[src/rtl/counter_seq.sv]
// counter_seq - one-shot interval counter started by a single-cycle strobe.
//
// After a start strobe, counts `max` enabled clocks and then emits a
// one-clock completion strobe. Used as the card-detect debounce timer in the
// SD controller top level, but the block itself is generic.
//
// Ports:
//   clk         system clock
//   reset       synchronous, active-high reset
//   enable      clock enable; when low, cntr/busy/state hold and strb drops
//   start_strb  single-cycle start request
//   cntr        current count (registered), 0 while idle
//   strb        one-clock completion pulse (registered)
//   busy        high while counting (registered)
//
// Build option:
//   COUNTER_SEQ_RETRIGGER_EN - when defined, a start strobe seen while
//   counting restarts the interval (cntr back to 1, no strb), including on
//   the terminal-count edge. When undefined, such strobes are ignored.
//
// state | meaning
// ------+-------------------------------------------------------------
// IDLE  | waiting for start_strb, cntr held at 0
// COUNT | counting enabled clocks up to max, busy high
module counter_seq #(
  parameter int            dw  = 8,
  parameter logic [dw-1:0] max = dw'(8'h27)
) (
  input  logic          clk,
  input  logic          reset,
  input  logic          enable,
  input  logic          start_strb,
  output logic [dw-1:0] cntr,
  output logic          strb,
  output logic          busy
);

  typedef enum logic {
    IDLE  = 1'b0,
    COUNT = 1'b1
  } state_t;

  state_t state;
  logic   retrig;

`ifdef COUNTER_SEQ_RETRIGGER_EN
  assign retrig = start_strb;
`else
  assign retrig = 1'b0;
`endif

  always_ff @(posedge clk) begin
    if (reset) begin
      state <= IDLE;
      cntr  <= '0;
      strb  <= 1'b0;
      busy  <= 1'b0;
    end else if (!enable) begin
      // Frozen: only the strobe is cleared so it can never stretch.
      strb <= 1'b0;
    end else begin
      strb <= 1'b0;
      case (state)
        IDLE: begin
          if (start_strb) begin
            if (max == '0) begin
              // Zero-length interval completes on the start edge itself.
              cntr <= '0;
              strb <= 1'b1;
            end else begin
              state <= COUNT;
              cntr  <= dw'(1);
              busy  <= 1'b1;
            end
          end else begin
            cntr <= '0;
          end
        end
        COUNT: begin
          // A restart takes precedence over the terminal count.
          if (retrig) begin
            cntr <= dw'(1);
          end else if (cntr == max) begin
            state <= IDLE;
            cntr  <= '0;
            busy  <= 1'b0;
            strb  <= 1'b1;
          end else begin
            cntr <= cntr + dw'(1);
          end
        end
        default: begin
          state <= IDLE;
          cntr  <= '0;
          busy  <= 1'b0;
        end
      endcase
    end
  end

endmodule

[config.mk]
export PLATFORM = asap7
export DESIGN_NAME = counter_seq
export DESIGN_NICKNAME = d
export VERILOG_FILES = /design/src/rtl/counter_seq.sv
export SDC_FILE = /design/constraint.sdc
export NUM_CORES = 1
export LEC_CHECK = 0
export BUFFER_PORTS_ARGS = -buffer_cell BUFx2_ASAP7_75t_R
export CAP_MARGIN = 10
export CELL_PAD_IN_SITES_DETAIL_PLACEMENT = 1
export CELL_PAD_IN_SITES_GLOBAL_PLACEMENT = 2
export CORE_MARGIN = 1
export CORE_UTILIZATION = 25
export CORNER = TC
export CTS_BUF_LIST = BUFx4_ASAP7_75t_R BUFx8_ASAP7_75t_R BUFx16f_ASAP7_75t_R
export CTS_CLUSTER_SIZE = 20
export DETAILED_ROUTE_END_ITERATION = 16
export GPL_ROUTABILITY_DRIVEN = 0
export PLACE_DENSITY = 0.68
export REMOVE_ABC_BUFFERS = 1
export SYNTH_ARGS = -nofsm -noshare
export SYNTH_HDL_FRONTEND = slang
export SYNTH_SLANG_ARGS = --single-unit
[constraint.sdc]
# times in ps, capacitances in fF
create_clock -name clk -period 314 [get_ports clk]
set_input_delay 62.8 -clock clk [delete_from_list [all_inputs] [get_ports clk]]
set_output_delay 62.8 -clock clk [all_outputs]
set_load 1 [all_outputs]
==> impl_metrics.yaml <==
synthesis:
  synth_comb_area_leader: "simple AND/OR/NAND/NOR gates"
  synthesis.area_sq_um: 9.24
  ys_seq_area_share_pct: 34.7
  yosys-top-cells-area: "DFFHQNx1, INVx1, NAND3x1, AO21x1, OR4x1"
  synthCells: 77
  avgSynthCellArea_sq_um: 0.120
  synth_top_area_share_pct: 34.7
  ys_ff_latch: 11
  synth_fa_ha_area_share_pct: 0
  synth-simple-area-share_pct: 37.1
  synthArstFlopShare_pct: 0
  synth-xor-area-share_pct: 0
  synth-compound-area-share_pct: 19.2
  ys_types: 23
  synth_ff_type: "DFFHQNx1"
  yosysTopAreaCell: "DFFHQNx1"
  yosysWarnings: 1
cts:
  clk_pin_slew_worst_paths_ps: 17
  cts_setup_buffers: 0
  cts.sinks: 11
  cts_inserted_buffers: 3
  clock_tree.buffer_depth: 2
  cts_tree: "built"
  cts_root_buf: "BUFx4"
  h-tree-depth: 1
  cts_hold_buf: 0
  cts_resized: 0
  clk_latency_ps: 48
placed_design:
  port-buffer-count: 13
  dpl-instance-area_sq_um: 11.4
  hpwl_microns: 152
sta:
  fmaxAchievable_mhz: 3960
  setup_viol: 0
  skew_ps: 1.76
  fin_crit_sh_pct: 80.3
  slew_violations: 0
  rsz0062_at_grt: "no"
  finalHoldViolations: 0
  post-route-min-period_ps: 252
  slew_headroom_pct: 80.4
  worst_slew_pin_slew_ps: 62.9
  finalSetupTns_ps: 0
detailed_routing:
  routed_via_density: 5.37
  top_layer: "M5"
  ant_nets: 0
  routedWlPerCell_microns: 1.46
  route.m3.wl_microns: 92
  routed-wl-m4_microns: 13
  drt_pass1_iterations: 2
  wirelength_microns: 200
  drtIter0Drc: 21
  drc: 0
  vias: 736
  wl_m2_microns: 85
layout:
  nets: 98
  nFillCells: 215
  diodes: 0
  layout_commonest_cell: "INVx1"
  fin_area_sq_um: 11.8
  drive_above_1_share_pct: 32.3
  synthToLayoutAreaGrowth_pct: 28.1
  layout_common_cells: "INVx1, BUFx2, DFFHQNx1, AO21x1"
pwr:
  switching_power_mw: 0.0209
  seq_power_share_pct: 48.5
  p_clk_share_pct: 41.0
  intPower_mw: 0.0690
  pwr-share-comb_pct: 10.4
  power_mw: 0.0900
  ir_drop_mv: 2.04
  p_leak_nw: 9.80
  p_sw_share_pct: 23.3
  power_density_nw_per_um2: 7600
worst_setup_path:
  r2r_slack_ps: 62
  end_kind: "flop"
  path_max_fanout: 6
  crit_path_max_incr_delay_ps: 72
  worstReg2RegEnd: "cntr[6]$_SDFFE_PP0P_"
  ff2ff_path_depth: 4
  path_buf_inv: 0
  r2r-start: "cntr[1]$_SDFFE_PP0P_"
  criticalPathCategory: "reg2reg"
  crit_family: "simple AND/OR/NAND/NOR gates"
  cp_data_arrival_time_ps: 288
  cp_slowest_cell: "DFFHQNx1"
  crit_start: "cntr[1]$_SDFFE_PP0P_"
  critPathRequiredTime_ps: 349
  path_cells: "OR4x2, OR3x1, OR4x1, NAND3x1"
  cp-start-kind: "flop"
floorplan:
  num_io_pins: 14
  die_h_microns: 8.08
  core_area_sq_um: 35.9
  die_x_microns: 8.08
  die-area_sq_um: 65.3
  start_util_pct: 25.7
  num_rows: 22
global_routing:
  grt_overflow_total: 0
  grt_pass1_wl_microns: 323
  grt_pass1_vias: 723
  track_usage_pct: 3.95
  grt_max_degree: 14
flow_run:
  max_cap_viol_count: 0
worst_hold_path:
  min_path_type: "in2reg"
  hold_path.startpoint: "reset"
  whs_path_depth: 2
  min_to: "cntr[7]$_SDFFE_PP0P_"
status:
  status: "finished clean"
==> per-layer routing <==
layer | vias to the layer above | global-route usage, %
M4 | 7 | 1.32
M1 | 302 | -
M3 | 30 | 7.38
M2 | 397 | 8.43
M5 | 0 | 2.25
M6 | 0 | 0
M7 | - | 0
==> how the worst max path moves through the flow <==
| stage | endpoint | slack [ps] | cells after the start |
|---|---|---|---|
| CTS | cntr[6]$_SDFFE_PP0P_ | 63 | 4 |
| global route | cntr[6]$_SDFFE_PP0P_ | 57 | 4 |
| detailed placement | cntr[6]$_SDFFE_PP0P_ | 59 | 4 |
| floorplan | cntr[6]$_SDFFE_PP0P_ | 68 | 4 |
| finish | cntr[6]$_SDFFE_PP0P_ | 62 | 4 |
| global placement | cntr[6]$_SDFFE_PP0P_ | 63 | 4 |
==> stage by stage <==
stage / hold WS, ps / worst slack (ps) / std cells / utilization [%]
floorplan: 57.5 / 68.4 / 74 / -
global placement: 69.7 / 63.1 / 133 / 31.8
detailed placement: 70.4 / 59.1 / 133 / 31.8
CTS: 47.2 / 62.6 / 137 / 33.0
global route: 50.5 / 56.6 / 137 / 33.0
finish: 47.7 / 61.7 / 137 / 33.0
==> worst register-to-register path: cells and delay by family (launching register included) <==
family / cells / stage delay (ps)
AND/OR/NAND/NOR: 4 / 168
flip-flops: 1 / 72
==> sequential cells by signal, summed over array words and instances (netlist names) <==
name   cells
strb       1
state      1
busy       1
cntr       8
==> power groups by stage <==
stage / Sequential (mW) / Combinational, mW / Clock, mW
CTS: 0.0436 / 0.00952 / 0.0382
finish: 0.0436 / 0.00939 / 0.0369
global route: 0.0436 / 0.00995 / 0.0392
floorplan: 0.0454 / 0.00465 / 0
detailed placement: 0.0450 / 0.00947 / 0
global placement: 0.0450 / 0.00951 / 0
==> cells by family (layout without fill, tap and decap cells) <==
group | count (synthesis) | in the layout
DFF | 11 | 11
AOI/OAI and AO/OA | 16 | 16
buffers and inverters | 17 | 33
and+or+nand+nor | 33 | 33
==> area by class of cell <==
type                       count  area, sq um  area share, %
inverter                      14        0.612           5.17
sequential                    11         3.21           27.1
tap                           44         1.28           10.8
clock buffer                   4        0.408           3.45
timing repair buffer          15         1.12           9.48
multi-input combinational     49         5.21           44.0
==> synthesized netlist by cell type, drive strengths merged (3+ instances only) <==
cell	instances
AND2	3
AO21	5
AOI21	3
BUF	3
DFFHQN	11
INV	14
NAND2	3
NAND3	3
NOR2	4
OR3	4
OR4	6
Note: power is estimated with default switching activity, not from simulation.
